==> config.mk <==
export PLATFORM = ihp-sg13g2
export DESIGN_NAME = jesd_rx_link_ctrl
export DESIGN_NICKNAME = d
export VERILOG_FILES = /design/src/rtl/jesd_pkg.sv /design/src/rtl/jesd_char_classify.sv /design/src/rtl/jesd_rx_link_ctrl.sv
export SDC_FILE = /design/constraint.sdc
export NUM_CORES = 1
export LEC_CHECK = 0
export BUFFER_PORTS_ARGS = -buffer_cell sg13g2_buf_2
export CORE_UTILIZATION = 24
export CTS_CLUSTER_SIZE = 7
export DETAILED_ROUTE_END_ITERATION = 8
export PLACE_DENSITY = 0.46
export SKIP_LAST_GASP = 1
export SYNTH_ARGS = -nofsm -noshare
export SYNTH_HDL_FRONTEND = slang
export SYNTH_SLANG_ARGS = --single-unit
==> constraint.sdc <==
create_clock -name clk -period 2.4 [get_ports clk]
set_input_delay 0.12 -clock clk [delete_from_list [all_inputs] [get_ports clk]]
set_output_delay 0.12 -clock clk [all_outputs]
set_load 0.05 [all_outputs]
==> src/rtl/jesd_pkg.sv <==
// Shared definitions for the JESD204B receive link controller: state encoding,
// K-character codes and a helper for recognising legal control octets.
package jesd_pkg;

  typedef enum logic [2:0] {
    ST_IDLE     = 3'd0,
    ST_SYNC_REQ = 3'd1,
    ST_CGS      = 3'd2,
    ST_ILAS     = 3'd3,
    ST_DATA     = 3'd4
  } link_state_t;

  localparam logic [7:0] K28_5 = 8'hBC;
  localparam logic [7:0] K28_3 = 8'h7C;
  localparam logic [7:0] K28_0 = 8'h1C;
  localparam logic [7:0] K28_7 = 8'hFC;
  localparam logic [7:0] K28_4 = 8'h9C;

  // Control octets that may legitimately carry a K flag inside the data phase.
  function automatic logic is_expected_k(input logic [7:0] octet);
    return (octet == K28_5) || (octet == K28_7) || (octet == K28_3);
  endfunction

endpackage

==> src/rtl/jesd_char_classify.sv <==
// Combinational classification of one aligned octet pair into the word classes
// the link sequencer reacts to (all-K28.5, /A/ marker, /R/ marker, unexpected K).
module jesd_char_classify
  import jesd_pkg::*;
(
  input  logic [15:0] rx_data,
  input  logic [1:0]  rx_k,
  output logic        kk,
  output logic        a_hit,
  output logic        r_hit,
  output logic        bad_k
);

  logic [1:0] oct_a;
  logic [1:0] oct_r;
  logic [1:0] oct_bad;

  // rx_k[gi] qualifies octet rx_data[8*gi +: 8]
  genvar gi;
  generate
    for (gi = 0; gi < 2; gi++) begin : g_oct
      logic [7:0] octet;
      assign octet       = rx_data[8*gi +: 8];
      assign oct_a[gi]   = rx_k[gi] && (octet == K28_3);
      assign oct_r[gi]   = rx_k[gi] && (octet == K28_0);
      assign oct_bad[gi] = rx_k[gi] && !is_expected_k(octet);
    end
  endgenerate

  assign kk    = (rx_k == 2'b11) && (rx_data == {K28_5, K28_5});
  assign a_hit = |oct_a;
  assign r_hit = |oct_r;
  assign bad_k = |oct_bad;

endmodule

==> src/rtl/jesd_rx_link_ctrl.sv <==
// Link-level sequencer for one 16-bit JESD204B receive lane: SYNC~ request,
// code-group sync, ILAS tracking, then DATA with loss-of-sync and K-error monitoring.
module jesd_rx_link_ctrl
  import jesd_pkg::*;
#(
  parameter int CGS_WORDS    = 4,
  parameter int SYNC_MIN     = 16,
  parameter int ILAS_MF      = 4,
  parameter int ILAS_TIMEOUT = 4096,
  parameter int LOS_KCNT     = 4
) (
  input  logic        clk,
  input  logic        rst_n,
  input  logic        link_en,
  input  logic [15:0] rx_data,
  input  logic [1:0]  rx_k,
  output logic        sync_n,
  output logic        align_rearm,
  output logic        data_valid,
  output logic        ilas_done,
  output logic [2:0]  link_state,
  output logic [7:0]  err_cnt
);

  localparam int SYNC_W = $clog2(SYNC_MIN + 1);
  localparam int KK_W   = $clog2(CGS_WORDS + 1);
  localparam int TMO_W  = $clog2(ILAS_TIMEOUT + 1);
  localparam int A_W    = $clog2(ILAS_MF + 1);
  localparam int LOS_W  = $clog2(LOS_KCNT + 1);

  // Each counter transitions on the cycle its registered value is one short of the limit.
  localparam logic [SYNC_W-1:0] SYNC_LAST = SYNC_W'(SYNC_MIN - 1);
  localparam logic [KK_W-1:0]   CGS_LAST  = KK_W'(CGS_WORDS - 1);
  localparam logic [TMO_W-1:0]  TMO_LAST  = TMO_W'(ILAS_TIMEOUT - 1);
  localparam logic [A_W-1:0]    MF_LAST   = A_W'(ILAS_MF - 1);
  localparam logic [LOS_W-1:0]  LOS_LAST  = LOS_W'(LOS_KCNT - 1);

  logic kk;
  logic a_hit;
  logic r_hit;
  logic bad_k;

  jesd_char_classify u_classify (
    .rx_data (rx_data),
    .rx_k    (rx_k),
    .kk      (kk),
    .a_hit   (a_hit),
    .r_hit   (r_hit),
    .bad_k   (bad_k)
  );

  link_state_t       state_reg,        state_next;
  logic [SYNC_W-1:0] sync_cnt_reg,     sync_cnt_next;
  logic [KK_W-1:0]   kk_cnt_reg,       kk_cnt_next;
  logic [TMO_W-1:0]  tmo_cnt_reg,      tmo_cnt_next;
  logic [A_W-1:0]    a_cnt_reg,        a_cnt_next;
  logic [LOS_W-1:0]  los_cnt_reg,      los_cnt_next;
  logic              ilas_started_reg, ilas_started_next;
  logic [7:0]        err_cnt_reg,      err_cnt_next;
  logic              sync_n_reg,       sync_n_next;
  logic              rearm_reg,        rearm_next;
  logic              data_valid_reg,   data_valid_next;
  logic              ilas_done_reg,    ilas_done_next;

  always_ff @(posedge clk or negedge rst_n) begin
    if (!rst_n) begin
      state_reg        <= ST_IDLE;
      sync_cnt_reg     <= '0;
      kk_cnt_reg       <= '0;
      tmo_cnt_reg      <= '0;
      a_cnt_reg        <= '0;
      los_cnt_reg      <= '0;
      ilas_started_reg <= 1'b0;
      err_cnt_reg      <= '0;
      sync_n_reg       <= 1'b1;
      rearm_reg        <= 1'b0;
      data_valid_reg   <= 1'b0;
      ilas_done_reg    <= 1'b0;
    end else begin
      state_reg        <= state_next;
      sync_cnt_reg     <= sync_cnt_next;
      kk_cnt_reg       <= kk_cnt_next;
      tmo_cnt_reg      <= tmo_cnt_next;
      a_cnt_reg        <= a_cnt_next;
      los_cnt_reg      <= los_cnt_next;
      ilas_started_reg <= ilas_started_next;
      err_cnt_reg      <= err_cnt_next;
      sync_n_reg       <= sync_n_next;
      rearm_reg        <= rearm_next;
      data_valid_reg   <= data_valid_next;
      ilas_done_reg    <= ilas_done_next;
    end
  end

  always_comb begin
    state_next        = state_reg;
    sync_cnt_next     = sync_cnt_reg;
    kk_cnt_next       = kk_cnt_reg;
    tmo_cnt_next      = tmo_cnt_reg;
    a_cnt_next        = a_cnt_reg;
    los_cnt_next      = los_cnt_reg;
    ilas_started_next = ilas_started_reg;
    err_cnt_next      = err_cnt_reg;
    rearm_next        = 1'b0;
    sync_n_next       = 1'b1;
    data_valid_next   = 1'b0;
    ilas_done_next    = 1'b0;

    if (!link_en) begin
      state_next = ST_IDLE;
    end else begin
      case (state_reg)
        ST_IDLE: begin
          state_next = ST_SYNC_REQ;
        end
        ST_SYNC_REQ: begin
          sync_cnt_next = sync_cnt_reg + 1'b1;
          if (sync_cnt_reg == SYNC_LAST) state_next = ST_CGS;
        end
        ST_CGS: begin
          kk_cnt_next = kk ? kk_cnt_reg + 1'b1 : '0;
          if (kk && (kk_cnt_reg == CGS_LAST)) state_next = ST_ILAS;
        end
        ST_ILAS: begin
          tmo_cnt_next = tmo_cnt_reg + 1'b1;
          // Timeout wins over a completing /A/ count on the same word.
          if (tmo_cnt_reg == TMO_LAST) begin
            state_next = ST_SYNC_REQ;
          end else if (!ilas_started_reg) begin
            if (r_hit)   ilas_started_next = 1'b1;
            else if (!kk) state_next       = ST_SYNC_REQ;
          end else if (a_hit) begin
            a_cnt_next = a_cnt_reg + 1'b1;
            if (a_cnt_reg == MF_LAST) state_next = ST_DATA;
          end
        end
        ST_DATA: begin
          los_cnt_next = kk ? los_cnt_reg + 1'b1 : '0;
          if (kk && (los_cnt_reg == LOS_LAST)) begin
            state_next = ST_SYNC_REQ;
          end else if (bad_k && (err_cnt_reg != 8'hFF)) begin
            err_cnt_next = err_cnt_reg + 1'b1;
          end
        end
        default: begin
          state_next = ST_IDLE;
        end
      endcase
    end

    // Per-state counters restart whenever the state changes.
    if (state_next != state_reg) begin
      sync_cnt_next     = '0;
      kk_cnt_next       = '0;
      tmo_cnt_next      = '0;
      a_cnt_next        = '0;
      los_cnt_next      = '0;
      ilas_started_next = 1'b0;
      if (state_next == ST_SYNC_REQ) begin
        rearm_next   = 1'b1;
        err_cnt_next = '0;
      end
    end

    sync_n_next     = !((state_next == ST_SYNC_REQ) || (state_next == ST_CGS));
    data_valid_next = (state_next == ST_DATA);
    ilas_done_next  = (state_next == ST_DATA);
  end

  assign sync_n      = sync_n_reg;
  assign align_rearm = rearm_reg;
  assign data_valid  = data_valid_reg;
  assign ilas_done   = ilas_done_reg;
  assign link_state  = state_reg;
  assign err_cnt     = err_cnt_reg;

endmodule

; ---- After elaboration in Yosys (flattened, before gate mapping)
; Cells that the tools add are included.
[totals]
output_inout_bits = 15
reg_bits = 42
[op_classes]
eq_ne = 25
add_sub_neg = 6
n_reduce_logical = 35
mux = 45
[op_table]
columns = operator, n
row1 = $mux W3, 24
row2 = $mux W8, 6
row3 = $mux W13, 3
row4 = $eq A8 B8 Y1 const B, 4
row5 = $eq A3 B2 Y1 const B, 6
row6 = $eq A16 B16 Y1 const B, 1
row7 = $eq A8 B5 Y1 const B, 2
row8 = $eq A8 B7 Y1 const B, 2
row9 = $mux W5, 3
row10 = $pmux W3 S5, 1
row11 = $reduce_bool A2 Y1, 7
row12 = $add A13 B1 Y13 const B, 1
row13 = $eq A13 B12 Y1 const B, 1
row14 = $logic_and A1 B1 Y1, 10
row15 = $add A3 B1 Y3 const B, 3
row16 = $add A8 B1 Y8 const B, 1
row17 = $mux W1, 8
row18 = $ne A8 B8 Y1 const B, 1
row19 = $reduce_and A2 Y1, 4
row20 = $eq A3 B1 Y1 const B, 2
row21 = $eq A3 B3 Y1 const B, 2
row22 = $reduce_or A2 Y1, 3
row23 = $add A5 B1 Y5 const B, 1
row24 = $eq A5 B4 Y1 const B, 1
row25 = 8 further kinds, 14

; ---- Depth between registers and ports, before layout
; Gate-level depths: netlist (run 1).
[logic_depth]
depth_word = 13
mapped_depth = 11
mapped_depth_nobuf = 7

; ---- Hierarchy
; Synthesis (run 1) repeated with hierarchy kept, for this count alone.
[unflattened]
hier_cells = 255
hier_area_um2 = 4192.9
[modules_own_cells]
columns = mod, n_inst, seq_area_each_um2, cells_per_inst, area_each_um2
row1 = jesd_rx_link_ctrl, 1, 2008.5, 228, 3920.7
row2 = jesd_char_classify, 1, 0.0, 27, 272.2

; ---- Least setup slack after synthesis (run 1)
; OpenSTA, ideal clock, no wires.
[synth_timing]
path_kind = reg-to-reg
from = reg state_reg[0], in the netlist link_state[0]
to = reg tmo_cnt_reg[11]
path_buffers = 3
t_arrival_ns = 1.423
slack_ns = 0.857
stages_incl_launch_ff = 11
path_cell_list = dfrbpq_1 buf_2 nand3b_1 buf_2 nor2_1 and3_1 buf_2 nor2b_1 nand3_1 xor2_1 nor2_2
[synth_between]
elab_chain_len = 9
[synth_rtl]
columns = element, line_no
row1 = start: declaration, jesd_rx_link_ctrl.sv:52  ; link_state_t state_reg, state_next;
row2 = start signal: assignment, jesd_rx_link_ctrl.sv:80  ; state_reg <= state_next;
row3 = $mux W3 (on tied branches), "jesd_rx_link_ctrl.sv:131, jesd_rx_link_ctrl.sv:134"
row4 = $mux W3 (on tied branches), "jesd_rx_link_ctrl.sv:130, jesd_rx_link_ctrl.sv:132"
row5 = $mux W3, jesd_rx_link_ctrl.sv:129  ; end else if (!ilas_started_reg) begin
row6 = $mux W3, jesd_rx_link_ctrl.sv:127  ; if (tmo_cnt_reg == TMO_LAST) begin
row7 = $pmux W3 S5, jesd_rx_link_ctrl.sv:112  ; case (state_reg)
row8 = $mux W3, jesd_rx_link_ctrl.sv:109  ; if (!link_en) begin
row9 = $ne A3 B3 Y1, jesd_rx_link_ctrl.sv:152  ; if (state_next != state_reg) begin
row10 = $reduce_bool A2 Y1 (no source line), -
row11 = $reduce_and A2 Y1 (no source line), -
row12 = end signal: assignment, jesd_rx_link_ctrl.sv:83  ; tmo_cnt_reg <= tmo_cnt_next;
row13 = end: declaration, jesd_rx_link_ctrl.sv:55  ; logic [TMO_W-1:0] tmo_cnt_reg, tmo_cnt_next;
; Several ways; a longest one is shown, not always the timed one.
; A chain may end at the register's enable or synchronous reset.

; ---- Worst setup path after layout (run 1)
[layout_timing]
from = reg tmo_cnt_reg[6]
to = reg ilas_started_reg
[layout_between]
elab_chain_len = 7
[layout_rtl]
columns = element, line_no
row1 = $eq A13 B12 Y1 (*), jesd_rx_link_ctrl.sv:127
row2 = $mux W3, jesd_rx_link_ctrl.sv:127
row3 = $pmux W3 S5, jesd_rx_link_ctrl.sv:112
row4 = $mux W3, jesd_rx_link_ctrl.sv:109
row5 = $ne A3 B3 Y1, jesd_rx_link_ctrl.sv:152
row6 = $ne A2 B1 Y1 (no source line) / $reduce_bool A2 Y1 (equally long branches), -
row7 = $reduce_and A3 Y1 (no source line), -
row8 = end signal: assignment, jesd_rx_link_ctrl.sv:86  ; ilas_started_reg <= ilas_started_next;
row9 = end: declaration, jesd_rx_link_ctrl.sv:58  ; logic ilas_started_reg, ilas_started_next;
; Every way passes the cells marked *; elsewhere a longest branch is shown, timed or not.

==> results.json, run 1 <==
{
  "htree_num_levels": 3,
  "cp_max_fo": 8,
  "highest_layer": "Metal4",
  "place_ws_ps": 432,
  "max_slew_margin_pct": 83.3,
  "timing.rr.start": "tmo_cnt_reg[6]",
  "crit_chain": "nand4_1 -> nor4_2 -> nand2b_1 -> a221oi_1 -> o21ai_1 -> nand4_1 -> buf_2 -> nor3_1",
  "fin_nets": 341,
  "grt-ovfl-total": 0,
  "crit_type": "flip-flop to flip-flop",
  "ctsHoldBuffers": 0,
  "cpMaxStageDelayCell": "nand4_1",
  "worst_pin_slew_ps": 418,
  "drt_iter0_drc": 96,
  "status": "finished clean",
  "vias": 1923,
  "worstHoldStart": "link_en",
  "fin_skew_ps": 8.58,
  "min_path_cells": 3,
  "fin_area_sq_um": 4780,
  "cts_buffers": 9,
  "n_tap_cell": 0,
  "synth_common_cells": "41 x dfrbpq_1, 39 x nor2_1, 16 x nand2_1",
  "clock_sinks": 41,
  "cts_tree": "done",
  "yosys_warnings": 1,
  "grt_setup_unrepaired": "no",
  "ctsResizeCount": 0,
  "drv_cap": 0,
  "drcViolationCount": 0,
  "hold_viol": 0,
  "synth_area_per_cell_sq_um": 16.2,
  "syn_nets": 290,
  "synth.largest_area_cell": "dfrbpq_1",
  "r2r-end": "ilas_started_reg",
  "slowest_delay_ps": 390,
  "report.final.slew_viol_count": 0,
  "ir_drop_mv": 2.43,
  "metal2Wirelength_mm": 3.96,
  "yosysSeqAreaShare_pct": 46.1,
  "fin_util_pct": 26.9,
  "setup_slack_ps": 523,
  "cts_buffer_depth": 2,
  "max_freq_ghz": 0.533,
  "setup_violations": 0,
  "finalSetupTns_ps": 0,
  "cp-start-kind": "flip-flop",
  "cts.clk_slew.worst_paths_ps": 50,
  "hpwlAfterDp_mm": 5.79,
  "synth_area_leaders": "dfrbpq_1 46%, nor2_1 6.5%, xnor2_1 5.0%",
  "postRouteAntennaNets": 0,
  "grt_start_max_net_pins": 9,
  "min_path_type": "input pin to flip-flop",
  "critPathLaunch": "tmo_cnt_reg[6]",
  "grt_usage_pct": 3.75,
  "drv_fanout": 0,
  "area_growth_pct": 9.70,
  "end_kind": "flip-flop",
  "n_antenna_cell": 0,
  "cts_setup_buffers": 0,
  "die_height_um": 170,
  "post-route-period-util_pct": 78.2,
  "wl_metal4_um": 92,
  "die_width_um": 170,
  "p_per_area_nw_per_um2": 274,
  "initial_core_util_pct": 24.5,
  "routed_via_density": 5.92,
  "place_area_sq_um": 4610,
  "gp_congestion": 0.441,
  "io_pins": 36,
  "ys_ff_latch": 41,
  "hold_end": "ilas_done",
  "coreArea_sq_um": 17800,
  "wl_per_cell_um": 22.7,
  "routed_wl_mm": 7.39,
  "synth_top_area_share_pct": 46.1,
  "synth_cell_type_count": 35,
  "yosysMostFrequentCell": "dfrbpq_1",
  "wl_metal3_mm": 3.33,
  "critPathRequiredTime_ps": 2500,
  "largest_register_ffs": 13,
  "num_rows": 35,
  "firstDrtPassIters": 4,
  "portBuffers": 35,
  "cp_num_cells": 8,
  "cp.arrival_ps": 1980,
  "synth_ff_type": "dfrbpq_1",
  "crit_family": "simple AND/OR/NAND/NOR gates",
  "synthCells": 269,
  "dieArea_sq_um": 28800,
  "r2r_cells": 8,
  "reg2reg_slack_ps": 520,
  "insertion_delay_ps": 230,
  "p_leak_nw": 827,
  "cpMostUsedCell": "nand4_1",
  "clockRootBuffer": "buf_4",
  "grt_pass1_vias": 2067,
  "drive_gt1_share_pct": 21.5,
  "synth_area_sq_um": 4360,
  "period_minus_slack_ps": 1880,
  "grt_pass1_wl_mm": 12.3,
  "path_buf_inv": 1,
  "antenna_found_initial": 0
}
==> layout by cell type (no fill, tap or decap), types with 4 or more instances in the layout <==
cell type	n
o21ai_1	13
nor2_2	15
nor2_1	39
buf_2	38
and2_1	4
inv_1	20
nand4_1	11
nand2_1	16
dfrbpq_1	41
nor3_1	11
nand3_1	6
nand2b_1	9
a21oi_1	14
buf_4	9
xnor2_1	15
buf_1	11
xor2_1	15
nand3b_1	6
nor2b_1	6
==> cell type report <==
| type | instances | area [sq um] |
|---|---|---|
| clock buffers | 9 | 131 |
| flip-flops and latches | 41 | 2010 |
| multi-input cells | 205 | 2100 |
| repair buffers | 49 | 425 |
| clock inverters | 7 | 38.1 |
| inverters | 14 | 78.0 |
| fillers | 1219 | 13000 |
==> worst register-to-register path, stage delays in order (launching register included) <==
cell	delay [ps]
dfrbpq_1	220
nand4_1	220
nor4_2	250
nand2b_1	130
a221oi_1	70
o21ai_1	130
nand4_1	390
buf_2	230
nor3_1	110
==> logic make-up after synthesis <==
kind of cell	synth area share (%)
AO/OA/AOI/OAI	7.32
flip-flops	46.1
AND/OR/NAND/NOR	30.9
XOR/XNOR	9.99
buffers and inverters	5.70
==> through the flow <==
step           std cells  power (mW)  hold slack (ps)
2_1_floorplan        269       0.994              217
3_3_place_gp         309        1.01              318
3_5_place_dp         309        1.01              305
4_1_cts              325        1.33             91.4
5_1_grt              325        1.37             91.1
6_report             325        1.31              105
==> routing by layer <==
metal   up-vias  GRT usage, %
Metal5        -             0
Metal4        0             0
Metal3       12          6.08
Metal2      865          9.25
Metal1     1046             -
==> worst max-delay path by stage <==
stage | endpoint | slack [ps]
floorplan | tmo_cnt_reg[11] | 860
global placement | ilas_started_reg | 450
detailed placement | sync_cnt_reg[3] | 430
CTS | ilas_started_reg | 480
global route | ilas_started_reg | 280
finish | ilas_started_reg | 520
==> where the power goes <==
part           switching, mW  total (mW)  internal [mW]
Clock                  0.164       0.312          0.146
Sequential           0.00528       0.934          0.929
Combinational         0.0429      0.0668         0.0239
No activity file was read; power rests on OpenSTA's default activity.
==> run 2: changes to the inputs <==
- clock period: 2.4 -> 1.9 ns (I/O delays scaled with it)
==> run 2 against run 1 <==
Total power up 26%. Sequential cell count unchanged. Sequential power up 26%. Critical path depth up 1. Critical endpoint unchanged. Largest power group unchanged.
==> results.json, run 2 (synthesis gave the netlist of run 1 again) <==
{
  "critPathRequiredTime_ps": 1990,
  "busiest_layer": "Metal2",
  "power_mw": 1.65,
  "post-route-period-util_pct": 89.9,
  "intPower_mw": 1.39,
  "htree_num_levels": 3,
  "drive_gt1_share_pct": 20.7,
  "pwr-share-seq_pct": 71.4,
  "wl_metal3_mm": 3.30,
  "firstDrtPassIters": 4,
  "drcViolationCount": 0,
  "p_sw_mw": 0.262,
  "final.fill_count": 1232,
  "gp_congestion": 0.450,
  "num_rows": 35,
  "grt_pass1_wl_mm": 12.3,
  "setup_violations": 0,
  "grtUsagemetal2_pct": 9.19,
  "min_path_type": "input pin to flip-flop",
  "grt_util_metal3_pct": 5.97,
  "drv_cap": 0,
  "clockRootBuffer": "buf_4",
  "worst_pin_slew_ps": 314,
  "io_pins": 36,
  "cpMostUsedCell": "nand4_1",
  "clock_sinks": 41,
  "routed_wl_mm": 7.41,
  "use_metal4_pct": 0,
  "crit_chain": "nand4_1 -> nor4_2 -> nand2b_1 -> a221oi_1 -> o21ai_1 -> nand4_1 -> buf_2 -> buf_1 -> nor3_1",
  "max_freq_ghz": 0.585,
  "die_height_um": 170,
  "postRouteAntennaNets": 0,
  "cpMaxStageDelayCell": "nor4_2",
  "n_antenna_cell": 0,
  "die_width_um": 170,
  "mostFrequentLayoutCells": "41 x dfrbpq_1, 39 x nor2_1, 37 x buf_2, 20 x inv_1, 20 x buf_1",
  "p_sw_share_pct": 15.9,
  "wl_metal4_um": 6,
  "ir_drop_mv": 2.42,
  "metal2Wirelength_mm": 4.10,
  "fin_nets": 349,
  "hpwlAfterDp_mm": 5.74,
  "cts_buffers": 9,
  "report.final.slew_viol_count": 0,
  "multiInputGateArea_sq_um": 2100,
  "max_slew_margin_pct": 87.5,
  "wl_per_cell_um": 22.3,
  "crit_type": "flip-flop to flip-flop",
  "antenna_found_initial": 0,
  "dieArea_sq_um": 28800,
  "largest_register_ffs": 13,
  "fin_skew_ps": 3.08,
  "cp_max_fo": 8,
  "n_tap_cell": 0,
  "path_buf_inv": 2,
  "cts.clk_slew.worst_paths_ps": 50,
  "drt_iter0_drc": 83,
  "grt-ovfl-total": 0,
  "crit_family": "simple AND/OR/NAND/NOR gates",
  "grt_pass1_vias": 2025,
  "mostFrequentLayoutCell": "dfrbpq_1",
  "period_minus_slack_ps": 1710,
  "portBuffers": 35,
  "p_comb_share_pct": 5.1,
  "vias": 1892,
  "coreArea_sq_um": 17800,
  "cp.arrival_ps": 1800,
  "cts_setup_buffers": 0,
  "ff_latch_area_sq_um": 2010,
  "cp-start-kind": "flip-flop",
  "initial_core_util_pct": 24.5,
  "power_frac_clock_pct": 23.5,
  "grt_start_max_net_pins": 9,
  "ctsResizeCount": 0,
  "ctsHoldBuffers": 0,
  "hold_viol": 0,
  "end_kind": "flip-flop",
  "fin_util_pct": 27.2,
  "area_growth_pct": 11.0,
  "p_leak_nw": 820,
  "grt_usage_pct": 3.71,
  "insertion_delay_ps": 230,
  "drv_fanout": 0,
  "cts_tree": "done",
  "status": "finished clean",
  "p_per_area_nw_per_um2": 341,
  "slowest_delay_ps": 230,
  "routed_via_density": 5.68,
  "cts_buffer_depth": 2
}
==> run 2: per-stage QoR <==
step / hold slack [ps] / TNS [ps] / setup WS (ps) / cell area, sq um / cells
after floorplan: 192 / 0 / 357 / 4360 / 269
after global placement: 309 / 0 / 145 / 4630 / 312
after detailed placement: 315 / 0 / 127 / 4630 / 312
after CTS: 78.9 / 0 / 104 / 4800 / 328
after global routing: 90.5 / -9.41 / -9.41 / 4840 / 333
final: 93.3 / 0 / 191 / 4840 / 333
==> run 2: layout make-up <==
type,instances,area share [%]
clock buffer,9,2.70
clock inverter,7,0.788
inverter,14,1.61
multi-input combinational,205,43.4
sequential,41,41.5
timing repair buffer,57,9.94
==> run 2: power groups by stage <==
| stage | clock network [mW] | registers, mW | logic, mW |
|---|---|---|---|
| finish | 0.388 | 1.18 | 0.0847 |
| floorplan | 0 | 1.20 | 0.0591 |
| CTS | 0.408 | 1.18 | 0.0873 |
| global route | 0.441 | 1.18 | 0.0967 |
| detailed placement | 0 | 1.19 | 0.0868 |
| global placement | 0 | 1.19 | 0.0866 |
==> run 2: per-layer routing <==
layer   up-vias  share of wire, %
Metal3        7                45
Metal2      822                55
Metal4        0             0.081
Metal5        -                 0
Metal1     1063                 -
==> run 2: tightest hold or removal path, cell delays in order <==
cell	delay [ps]
buf_2	90
nand2_1	50
o21ai_1	50
==> run 2: final timing paths <==
kind / start / endpoint / slack [ps] / cells after the start
max: tmo_cnt_reg[1] / ilas_started_reg / 190 / 9
min: link_en / ilas_done / 90 / 3
max reg2reg: tmo_cnt_reg[1] / ilas_started_reg / 190 / 9
min reg2reg: los_cnt_reg[2] / los_cnt_reg[2] / 320 / 2
max in group asynchronous: rst_n / err_cnt[4] / 1360 / 3
min in group asynchronous: rst_n / tmo_cnt_reg[7] / 120 / 1
